**src/rtl/max_pool_stream.sv**
```systemverilog
// Streaming non-overlapping POOLxPOOL max-pool over IEEE-754 pixels in raster order.
// Define MAXPOOL_ARGMAX_EN to add Idx_Out, the in-window raster index of each maximum.
module max_pool_stream #(
    parameter int DATA_W = 32,
    parameter int IMG_W  = 28,
    parameter int IMG_H  = 28,
    parameter int POOL   = 2
) (
    input  logic              clk,
    input  logic              rst,
    input  logic [DATA_W-1:0] Data_In,
    input  logic              Valid_In,
    output logic [DATA_W-1:0] Data_Out,
    output logic              Valid_Out,
    output logic              Frame_Done
`ifdef MAXPOOL_ARGMAX_EN
    ,
    output logic [$clog2(POOL*POOL)-1:0] Idx_Out
`endif
);

    localparam int SEGS  = IMG_W / POOL;
    localparam int WROWS = IMG_H / POOL;
    localparam int IW    = $clog2(POOL * POOL);
    localparam int PW    = $clog2(POOL);
    localparam int SW    = (SEGS > 1) ? $clog2(SEGS) : 1;
    localparam int RW    = (WROWS > 1) ? $clog2(WROWS) : 1;

    typedef struct packed {
        logic [DATA_W-1:0] d;
`ifdef MAXPOOL_ARGMAX_EN
        logic [IW-1:0]     idx;
`endif
    } ent_t;

    // Sign-magnitude to unsigned ordering key: negatives inverted, positives above them.
    function automatic logic [DATA_W-1:0] okey(input logic [DATA_W-1:0] x);
        return x[DATA_W-1] ? ~x : (x | {1'b1, {(DATA_W-1){1'b0}}});
    endfunction

    // a is the earlier pixel; it survives ties.
    function automatic ent_t pick(input ent_t a, input ent_t b);
        return (okey(b.d) > okey(a.d)) ? b : a;
    endfunction

    logic [PW-1:0] px;    // col % POOL
    logic [SW-1:0] seg;   // col / POOL
    logic [PW-1:0] pr;    // row % POOL
    logic [RW-1:0] wr;    // row / POOL

    ent_t h_max;
    ent_t lbuf [SEGS];
    ent_t cur, m, merged;

    logic last_px, last_seg, last_pr, last_wr;

    assign last_px  = (px  == PW'(POOL - 1));
    assign last_seg = (seg == SW'(SEGS - 1));
    assign last_pr  = (pr  == PW'(POOL - 1));
    assign last_wr  = (wr  == RW'(WROWS - 1));

    always_comb begin
        cur   = '0;
        cur.d = Data_In;
`ifdef MAXPOOL_ARGMAX_EN
        cur.idx = IW'(32'(pr) * POOL + 32'(px));
`endif
        m      = pick(h_max, cur);
        merged = pick(lbuf[seg], m);
    end

    // Top row of a window band overwrites, so stale contents after reset never leak.
    always_ff @(posedge clk) begin
        if (!rst && Valid_In && last_px && !last_pr)
            lbuf[seg] <= (pr == '0) ? m : merged;
    end

    always_ff @(posedge clk) begin
        if (rst) begin
            px         <= '0;
            seg        <= '0;
            pr         <= '0;
            wr         <= '0;
            h_max      <= '0;
            Data_Out   <= '0;
            Valid_Out  <= 1'b0;
            Frame_Done <= 1'b0;
`ifdef MAXPOOL_ARGMAX_EN
            Idx_Out    <= '0;
`endif
        end else begin
            Valid_Out  <= 1'b0;
            Frame_Done <= 1'b0;
            if (Valid_In) begin
                h_max <= (px == '0) ? cur : m;
                if (last_px && last_pr) begin
                    Data_Out   <= merged.d;
                    Valid_Out  <= 1'b1;
                    Frame_Done <= last_seg && last_wr;
`ifdef MAXPOOL_ARGMAX_EN
                    Idx_Out    <= merged.idx;
`endif
                end
                if (last_px) begin
                    px <= '0;
                    if (last_seg) begin
                        seg <= '0;
                        if (last_pr) begin
                            pr <= '0;
                            wr <= last_wr ? '0 : wr + 1'b1;
                        end else begin
                            pr <= pr + 1'b1;
                        end
                    end else begin
                        seg <= seg + 1'b1;
                    end
                end else begin
                    px <= px + 1'b1;
                end
            end
        end
    end

endmodule
```
**config.mk**
```make
export PLATFORM = asap7
export DESIGN_NAME = max_pool_stream
export DESIGN_NICKNAME = d
export VERILOG_FILES = /design/src/rtl/max_pool_stream.sv
export SDC_FILE = /design/constraint.sdc
export NUM_CORES = 1
export LEC_CHECK = 0
export BUFFER_PORTS_ARGS = -buffer_cell BUFx2_ASAP7_75t_R
export CAP_MARGIN = 20
export CORE_UTILIZATION = 50
export CORNER = BC
export CTS_CLUSTER_SIZE = 16
export DETAILED_ROUTE_END_ITERATION = 10
export GPL_ROUTABILITY_DRIVEN = 1
export PLACE_DENSITY = 0.8
export SLEW_MARGIN = 5
export SYNTH_ARGS = -nofsm -noshare
export SYNTH_HDL_FRONTEND = slang
export SYNTH_SLANG_ARGS = --single-unit
```
**constraint.sdc**
```tcl
# times in ps, capacitances in fF
create_clock -name clk -period 550 [get_ports clk]
set_input_delay 27.5 -clock clk [delete_from_list [all_inputs] [get_ports clk]]
set_output_delay 27.5 -clock clk [all_outputs]
set_load 1 [all_outputs]
```
==> results.sh, run 1 <==
export IMPL_status="complete, but fails checks"
export IMPL_violations="setup timing"
export IMPL_timing_rr_end="lbuf[4][12]$_DFFE_PP_"
export IMPL_rsz0062_at_grt="yes"
export IMPL_final_core_util_pct=53.18
export IMPL_whs_ps=3.255
export IMPL_endpoint_kind="flip-flop"
export IMPL_finClkSkew_ps=9.118
export IMPL_place_gp_congestion=0.6110
export IMPL_routedWlPerCell_um=2.603
export IMPL_dieWidth_um=32.35
export IMPL_grt_first_pass_wirelength_um=16040
export IMPL_yosysUniqueCellTypes=47
export IMPL_fmax_ghz=1.794
export IMPL_yosys_area_top_type="DFFHQNx1"
export IMPL_num_vias=34150
export IMPL_cts_htree_levels=2
export IMPL_grt_pass1_vias=29650
export IMPL_mostFrequentLayoutCells="524 x DFFHQNx1, 366 x NAND2x1, 336 x AO21x1, 308 x AND2x2, 303 x INVx1"
export IMPL_ys_seq_elements=528
export IMPL_num_antenna_cells=0
export IMPL_synth_top_cell_area_share_pct=33.43
export IMPL_wl_um=10670
export IMPL_fp_dieH_um=32.35
export IMPL_synthArstFlopShare_pct=0
export IMPL_ant_nets=0
export IMPL_via_per_inst=8.329
export IMPL_fill_cells=4439
export IMPL_place_inst=3972
export IMPL_drtPass1Iterations=4
export IMPL_cts_path_max_buffers=3
export IMPL_critPathLaunchType="flip-flop"
export IMPL_synth_cells=3779
export IMPL_dp_hpwl_um=6992
export IMPL_ys_seq_area_share_pct=33.43
export IMPL_clk_latency_ps=73
export IMPL_hold_path_end="h_max[29]$_SDFFE_PP0P_"
export IMPL_area_growth_pct=5.780
export IMPL_synth_warning_count=1
export IMPL_placed_area_um2=466.8
export IMPL_post_route_period_util_pct=101.3
export IMPL_setup_ws_ps=-7.309
export IMPL_cp_max_fo=13
export IMPL_cts_buffers=38
export IMPL_critical_path_class="flip-flop to flip-flop"
export IMPL_leakage_nw=354.9
export IMPL_core_area_um2=916.1
export IMPL_reg2reg_from="h_max[31]$_SDFFE_PP0P_"
export IMPL_timing_final_max_slew_violations=0
export IMPL_avgSynthCellArea_um2=0.1219
export IMPL_hold_viol_final=0
export IMPL_port_buffer_count=68
export IMPL_ir_worst_vdd_v=0.004948
export IMPL_synthTopCellsByArea="DFFHQNx1 33%, NAND2x1 7.0%, AO21x1 6.4%, AND2x2 5.9%, OA211x2 5.4%"
export IMPL_grt_ovfl_total=0
export IMPL_holdPathStages=4
export IMPL_reg2regPathDepth=21
export IMPL_drc=0
export IMPL_critPathArrivalTime_ps=614
export IMPL_layout_drive_gt1_share_pct=35.95
export IMPL_cap_violations=0
export IMPL_critPathRequiredTime_ps=607
export IMPL_stdcell_area_um2=487.2
export IMPL_powerDensity_mw_per_mm2=8893
export IMPL_slew_headroom_pct=24.59
export IMPL_r2r_setup_slack_ps=-7
export IMPL_nets=3848
export IMPL_worstHoldStart="Data_In[29]"
export IMPL_synth_nets=3814
export IMPL_min_period_ps=557.3
export IMPL_fin_tns_setup_ps=-497.2
export IMPL_ys_flop_type="DFFHQNx1"
export IMPL_io_pins=69
export IMPL_final_common_cell="DFFHQNx1"
export IMPL_hold_class="input pin to flip-flop"
export IMPL_finalPower_mw=4.332
export IMPL_die_area_mm2=0.001047
export IMPL_cts_tree="built"
export IMPL_start_util_pct=50.28
export IMPL_fin_cells=4100
export IMPL_synth_area_um2=460.6
export IMPL_rows=112
export IMPL_tightest_slew_ps=241.3
export IMPL_post_place_ws_ps=-6.386
export IMPL_drt_iter0_markers=840
export IMPL_setup_viol=189
export IMPL_clockRootBuffer="BUFx8"
export IMPL_cts_sinks=528
export IMPL_grt_max_degree=63
export IMPL_clk_pin_slew_ps=15
export IMPL_grtUsageTotal_pct=11.88
-- sequential cells by signal, indices dropped and copies added (netlist names), named ones only --
register / cells
h_max: 32
lbuf: 448
seg: 4
Valid_Out: 1
last_pr: 1
last_px: 1
Frame_Done: 1
wr: 4
Data_Out: 32
-- cell usage after synthesis, types with 18 or more instances --
master and count:
INVx1 305, AO21x1 339, AO21x2 122, AND3x1 94
NAND2x1 368, BUFx2 278, AND2x2 310, DFFHQNx1 528
OA211x2 213, XNOR2x2 55, AO32x1 37, OA21x2 136
OR4x1 35, OR3x1 193, BUFx3 30, AO221x1 53
AOI21x1 70, AO22x1 22, OR2x2 22, AND4x1 47
NOR2x1 279, OR5x1 18, BUFx6f 27, XOR2x2 64
-- per-layer routing --
layer | GRT usage, % | wire (um) | vias up
M7 | 0 | 0 | -
M1 | - | - | 12890
M2 | 29.25 | 3814 | 18560
M4 | 2.447 | 1461 | 192
M5 | 1.685 | 221 | 0
M6 | 0 | 0 | 0
M3 | 24.23 | 5175 | 2505
-- cells by family after synthesis --
group | after synthesis | share of synthesized area, %
simple gates | 1405 | 27.54
compound gates | 1075 | 25.69
buf+inv | 646 | 8.968
flops | 528 | 33.43
xor+xnor | 125 | 4.372
-- critical path, cell delays in order, from the launching register on --
cell	delay, ps
DFFHQNx2	43
BUFx6f	19
BUFx12f	16
XOR2x2	31
OAI22x1	12
OR4x1	32
OR4x1	28
NAND3x1	19
AO211x2	37
BUFx3	21
BUFx3	14
AOI21x1	12
OA21x2	20
OR4x1	29
OR5x1	33
OR4x2	35
OR5x1	44
BUFx6f	22
NAND2x1	11
OR3x1	16
BUFx6f	16
AO21x1	14
-- cell type report --
type | count | area [um^2] | share of cell area [%]
Tap cell | 281 | 8.194 | 1.682
Sequential cell | 528 | 154.0 | 31.62
Inverter | 305 | 13.37 | 2.744
Clock inverter | 1 | 0.1458 | 0.02993
Clock buffer | 45 | 12.22 | 2.508
Timing Repair Buffer | 335 | 33.01 | 6.775
Multi-Input combinational cell | 2605 | 266.2 | 54.64
-- what timing repair did --
action                                  4_1_cts  5_1_grt
endpoints found under the setup margin      302      434
hold endpoints to repair                     33        0
setup buffers                                 3       13
gates cloned                                  0        4
pin swaps                                     3       10
hold buffers                                 62        0
resized for setup                             6       36
-- how the worst max path moves through the flow --
stage                                 from                    end  cells after the start
floorplan           h_max[31]$_SDFFE_PP0P_   lbuf[4][7]$_DFFE_PP_                     20
global placement    h_max[31]$_SDFFE_PP0P_  lbuf[4][14]$_DFFE_PP_                     20
detailed placement             Data_In[31]  lbuf[1][28]$_DFFE_PP_                     20
CTS                 h_max[31]$_SDFFE_PP0P_  lbuf[1][28]$_DFFE_PP_                     20
global route        h_max[31]$_SDFFE_PP0P_  lbuf[5][12]$_DFFE_PP_                     21
finish              h_max[31]$_SDFFE_PP0P_  lbuf[4][12]$_DFFE_PP_                     21
-- power by group --
group / internal, mW / switching [mW]
logic: 0.777 / 0.795
registers: 1.56 / 0.0517
clock network: 0.621 / 0.528
total: 2.96 / 1.38
No activity file was read; power rests on OpenSTA's default activity.
==> run 2, diff against run 1 <==
CORE_UTILIZATION = 57   (was 50)
PLACE_DENSITY = unset   (was 0.8)
PLACE_DENSITY_LB_ADDON = 0.12   (was unset)
==> results.sh, run 2 (synthesis gave the netlist of run 1 again) <==
export IMPL_critPathRequiredTime_ps=609
export IMPL_multi_input_area_um2=265.5
export IMPL_crit_end="Data_Out[14]$_SDFFE_PP0P_"
export IMPL_cts_tree="built"
export IMPL_rsz0062_at_grt="yes"
export IMPL_post_place_ws_ps=-0.5499
export IMPL_num_vias=34210
export IMPL_slowest_stage="DFFHQNx3"
export IMPL_die_area_um2=925.7
export IMPL_finClkSkew_ps=9.107
export IMPL_leakage_nw=349.1
export IMPL_cts_buffers=38
export IMPL_start_util_pct=57.86
export IMPL_wl_um=11240
export IMPL_grt_max_degree=68
export IMPL_setup_viol=433
export IMPL_layout_drive_gt1_share_pct=34.97
export IMPL_endpoint_kind="flip-flop"
export IMPL_cp_max_fo=67
export IMPL_timing_final_max_slew_violations=0
export IMPL_cts_path_max_buffers=3
export IMPL_area_growth_pct=4.571
export IMPL_critPathLaunchType="flip-flop"
export IMPL_regArea_um2=154.0
export IMPL_cp_common_cell="AND4x1"
export IMPL_grt_first_pass_wirelength_um=16770
export IMPL_post_route_period_util_pct=104.6
export IMPL_grtUsageTotal_pct=14.12
export IMPL_slowest_delay_ps=65
export IMPL_grt_pass1_vias=30390
export IMPL_violations="setup timing"
export IMPL_reg2regPathDepth=17
export IMPL_hold_class="input pin to flip-flop"
export IMPL_status="complete, but fails checks"
export IMPL_routedWlPerCell_um=2.785
export IMPL_num_antenna_cells=0
export IMPL_top_register="lbuf"
export IMPL_grt_ovfl_total=0
export IMPL_tightest_slew_ps=247.4
export IMPL_fill_cells=4056
export IMPL_ant_nets=0
export IMPL_place_inst=3915
export IMPL_cap_violations=0
export IMPL_io_pins=69
export IMPL_fp_dieH_um=30.43
export IMPL_largest_reg_flops=448
export IMPL_holdPathStages=5
export IMPL_cts_sinks=528
export IMPL_r2r_setup_slack_ps=-25
export IMPL_fin_tns_setup_ps=-4461
export IMPL_critPathArrivalTime_ps=635
export IMPL_whs_ps=7.049
export IMPL_cts_htree_levels=2
export IMPL_core_area_um2=796.1
export IMPL_ir_worst_vdd_v=0.003472
export IMPL_placed_area_um2=462.6
export IMPL_clockRootBuffer="BUFx8"
export IMPL_drtPass1Iterations=4
export IMPL_wl_m4_um=1223
export IMPL_wl_m3_um=5623
export IMPL_dp_hpwl_um=7397
export IMPL_timing_rr_end="Data_Out[14]$_SDFFE_PP0P_"
export IMPL_min_period_ps=575.2
export IMPL_fin_cells=4036
export IMPL_m2Wirelength_um=4139
export IMPL_drc=0
export IMPL_via_per_inst=8.475
export IMPL_setup_ws_ps=-25.19
export IMPL_critical_path_class="flip-flop to flip-flop"
export IMPL_hold_viol_final=0
export IMPL_powerDensity_mw_per_mm2=8922
export IMPL_nets=3805
export IMPL_rows=104
export IMPL_slew_headroom_pct=22.69
export IMPL_place_gp_congestion=0.6236
export IMPL_cp_cell_sequence="BUFx24 -> OA211x2 -> OR3x1 -> AO32x1 -> XOR2x2 -> NAND3x1 -> AO221x1 -> AND4x1 -> AND4x1 -> NAND3x1 -> OR5x1 -> AND4x2 -> BUFx4f -> AOI21x1 -> BUFx6f -> AND4x1 -> AO221x1"
export IMPL_stdcell_area_um2=481.6
export IMPL_reg_top3="lbuf x448, Data_Out x32, h_max x32"
export IMPL_port_buffer_count=68
export IMPL_fmax_ghz=1.739
export IMPL_drt_iter0_markers=895
export IMPL_dieWidth_um=30.43
export IMPL_mostFrequentLayoutCells="524 x DFFHQNx1, 366 x NAND2x1, 336 x AO21x1, 310 x AND2x2, 303 x INVx1"
export IMPL_clk_latency_ps=75
export IMPL_clk_pin_slew_ps=14
export IMPL_final_common_cell="DFFHQNx1"
==> run 2: changes by cell type in the layout (fill, tap and decap cells not counted), moves of 2 or more <==
cell | previous run | this run
NAND3x2 | 2 | 0
BUFx3 | 117 | 87
OR3x1 | 189 | 192
BUFx10 | 4 | 1
BUFx6f | 77 | 63
AND2x2 | 308 | 310
OR3x2 | 6 | 3
NAND3x1 | 13 | 15
BUFx2 | 136 | 138
==> run 2: power breakdown <==
group          internal (mW)  total, mW  leakage, nW  switching (mW)
combinational          0.740       1.53          260           0.794
clock                  0.611       1.15         12.2           0.541
sequential              1.56       1.61         76.4          0.0529
total                   2.91       4.30          349            1.39
==> run 2: through the flow <==
| step | total power [mW] | utilization, % |
|---|---|---|
| 6_report | 4.297 | 60.50 |
| 5_1_grt | 4.390 | 60.50 |
| 2_1_floorplan | 2.944 | - |
| 3_5_place_dp | 3.142 | 58.11 |
| 3_3_place_gp | 3.128 | 58.11 |
| 4_1_cts | 4.269 | 60.29 |
==> run 2: layer usage <==
metal | track usage, % | up-vias | share of wire [%]
M6 | 0 | 0 | 0
M4 | 2.554 | 192 | 11
M1 | - | 12810 | -
M2 | 33.49 | 18880 | 37
M7 | 0 | - | 0
M5 | 2.402 | 0 | 2.2
M3 | 29.89 | 2334 | 50
==> run 2: critical path, delay by kind of cell, from the launching register on <==
kind / cells / cell delay [ps]
AOI/OAI and AO/OA: 5 / 132
xor gates and xnor gates: 1 / 32
buffers and inverters: 3 / 78
DFF: 1 / 65
and+or+nand+nor: 8 / 194
==> run 2: worst min path at each step <==
stage,start,to
finish,Data_In[5],h_max[5]$_SDFFE_PP0P_
global route,Data_In[4],h_max[4]$_SDFFE_PP0P_
CTS,Data_In[5],h_max[5]$_SDFFE_PP0P_
detailed placement,lbuf[3][18]$_DFFE_PP_,lbuf[3][18]$_DFFE_PP_
global placement,lbuf[12][3]$_DFFE_PP_,lbuf[12][3]$_DFFE_PP_
floorplan,Valid_In,last_px$_SDFFE_PP0P_
==> run 2: repair_timing <==
action                                  CTS  global route
endpoints found under the hold margin    34             0
gates resized for setup                   2            17
hold buffers                             65             0
endpoints found under the setup margin   45           434
setup buffers                             0            11
pin swaps                                 0            12
==> run 2: area by class of cell <==
| cell class | count | share of cell area [%] |
|---|---|---|
| Tap cell | 261 | 1.580 |
| Inverter | 305 | 2.776 |
| Multi-Input combinational cell | 2605 | 55.14 |
| Clock buffer | 43 | 2.455 |
| Clock inverter | 2 | 0.1453 |
| Timing Repair Buffer | 292 | 5.924 |
| Sequential cell | 528 | 31.98 |
==> run 3, diff against run 2 <==
clock period = 480 ps   (was 550 ps; I/O delays follow)
==> results.sh, run 3 (synthesis gave the netlist of run 1 again) <==
export IMPL_status="complete, but fails checks"
export IMPL_violations="setup timing"
export IMPL_clk_pin_slew_ps=11
export IMPL_setup_ws_ps=-66.50
export IMPL_reg2reg_from="h_max[31]$_SDFFE_PP0P_"
export IMPL_worstSetupStartpoint="h_max[31]$_SDFFE_PP0P_"
export IMPL_io_pins=69
export IMPL_drc=0
export IMPL_mostFrequentLayoutCells="524 x DFFHQNx1, 364 x NAND2x1, 337 x AO21x1, 309 x AND2x2, 303 x INVx1"
export IMPL_nets=4040
export IMPL_endpoint_kind="flip-flop"
export IMPL_reg_top3="lbuf x448, Data_Out x32, h_max x32"
export IMPL_core_area_um2=796.1
export IMPL_place_inst=4163
export IMPL_finClkSkew_ps=9.630
export IMPL_r2r_setup_slack_ps=-66
export IMPL_grt_first_pass_wirelength_um=17160
export IMPL_cts_tree="built"
export IMPL_clk_latency_ps=77
export IMPL_largest_reg_flops=448
export IMPL_worstHoldStart="rst"
export IMPL_grt_ovfl_total=0
export IMPL_num_antenna_cells=0
export IMPL_fp_dieH_um=30.43
export IMPL_slew_headroom_pct=20.34
export IMPL_setup_viol=434
export IMPL_powerDensity_mw_per_mm2=10270
export IMPL_min_period_ps=546.5
export IMPL_clockRootBuffer="BUFx8"
export IMPL_cts_buffers=39
export IMPL_routedWlPerCell_um=2.666
export IMPL_dieWidth_um=30.43
export IMPL_fmax_ghz=1.830
export IMPL_area_growth_pct=9.782
export IMPL_drt_iter0_markers=918
export IMPL_rows=104
export IMPL_grt_pass1_vias=31570
export IMPL_drtPass1Iterations=6
export IMPL_hold_viol_final=0
export IMPL_cts_sinks=528
export IMPL_cts_path_max_buffers=3
export IMPL_critPathLaunchType="flip-flop"
export IMPL_final_common_cell="DFFHQNx1"
export IMPL_num_vias=35330
export IMPL_layout_drive_gt1_share_pct=39.00
export IMPL_critical_path_class="flip-flop to flip-flop"
export IMPL_port_buffer_count=68
export IMPL_wl_um=11410
export IMPL_via_per_inst=8.252
export IMPL_wl_m4_um=1163
export IMPL_critPathArrivalTime_ps=614
export IMPL_grtUsageTotal_pct=14.43
export IMPL_top_register="lbuf"
export IMPL_whs_ps=3.158
export IMPL_die_area_um2=925.7
export IMPL_hold_class="input pin to flip-flop"
export IMPL_wl_m3_um=5905
export IMPL_leakage_nw=374.0
export IMPL_place_gp_congestion=0.6076
export IMPL_cap_violations=0
export IMPL_ir_worst_vdd_v=0.004309
export IMPL_fin_cells=4281
export IMPL_finalPower_mw=5.192
export IMPL_timing_final_max_slew_violations=0
export IMPL_rsz0062_at_grt="yes"
export IMPL_cp_max_fo=15
export IMPL_grt_max_degree=53
export IMPL_dp_hpwl_um=7883
export IMPL_post_place_ws_ps=-64.41
export IMPL_cts_htree_levels=2
export IMPL_tightest_slew_ps=254.9
export IMPL_start_util_pct=57.86
export IMPL_post_route_period_util_pct=113.9
export IMPL_critPathRequiredTime_ps=547
export IMPL_ant_nets=0
export IMPL_m2Wirelength_um=4138
## run 3: changes by cell type in the layout (fill, tap and decap cells not counted), moves of 2 or more
cell     previous run  this run
BUFx3              87       294
BUFx6f             63       101
BUFx12f             4         1
BUFx2             138       135
AND3x1             92        90
NAND2x1           366       364
NAND2x2             3         5
OA31x2             12        14
## run 3: routing by layer
layer / vias up / share of wire, % / GRT usage, %
M4: 189 / 10 / 2.860
M6: 0 / 0 / 0
M2: 19650 / 36 / 33.17
M3: 2198 / 52 / 31.65
M5: 0 / 1.8 / 1.871
M1: 13290 / - / -
M7: - / 0 / 0
## run 3: path summary, 6_finish.rpt
kind / cells after the start / endpoint
setup reg to reg: 20 / lbuf[4][14]$_DFFE_PP_
hold / removal: 4 / last_pr$_SDFFE_PP0P_
setup / recovery: 20 / lbuf[4][14]$_DFFE_PP_
hold reg to reg: 2 / lbuf[1][3]$_DFFE_PP_
## run 3: through the flow
stage | utilization [%] | instance area (um^2) | TNS (ps)
2_1_floorplan | - | 461.5 | -17531
3_3_place_gp | 61.03 | 485.8 | -23423
3_5_place_dp | 61.03 | 485.8 | -25507
4_1_cts | 63.47 | 505.3 | -22577
5_1_grt | 63.51 | 505.6 | -28273
6_report | 63.51 | 505.6 | -25478
## run 3: timing repair
| item | CTS | global route |
|---|---|---|
| setup endpoints to repair | 434 | 434 |
| gates resized for setup | 12 | 14 |
| hold buffers | 57 | 0 |
| setup buffers | 2 | 0 |
| endpoints found under the hold margin | 33 | 0 |
| gates cloned | 3 | 0 |
| pin swaps | 6 | 3 |
## run 3: cell type report
type / count / area (um^2)
timing repair buffer: 523 / 50.05
clock inverter: 5 / 1.268
sequential: 528 / 154.0
inverter: 305 / 13.37
tap: 261 / 7.611
clock buffer: 51 / 12.86
fill: 4127 / 290.4
multi-input combinational: 2608 / 266.4
## run 3: power by group
part	leakage (nW)	internal, mW	switching [mW]
combinational	284	0.984	0.957
sequential	76.4	1.79	0.0564
clock	13.4	0.760	0.647
total	374	3.53	1.66
## run 3: worst max-delay path, cell delays in order (launching register included)
cell and delay (ps):
DFFHQNx2 50, BUFx6f 23, XOR2x2 27, AO22x1 19
OR4x1 32, OR4x1 30, NAND3x1 16, AO211x2 38
BUFx6f 21, BUFx6f 17, AND3x2 24, NOR3x1 11
OR4x1 34, AO221x1 28, OA31x2 19, OA31x2 19
AND3x2 19, BUFx6f 20, OR4x1 30, BUFx6f 17
AO21x2 19
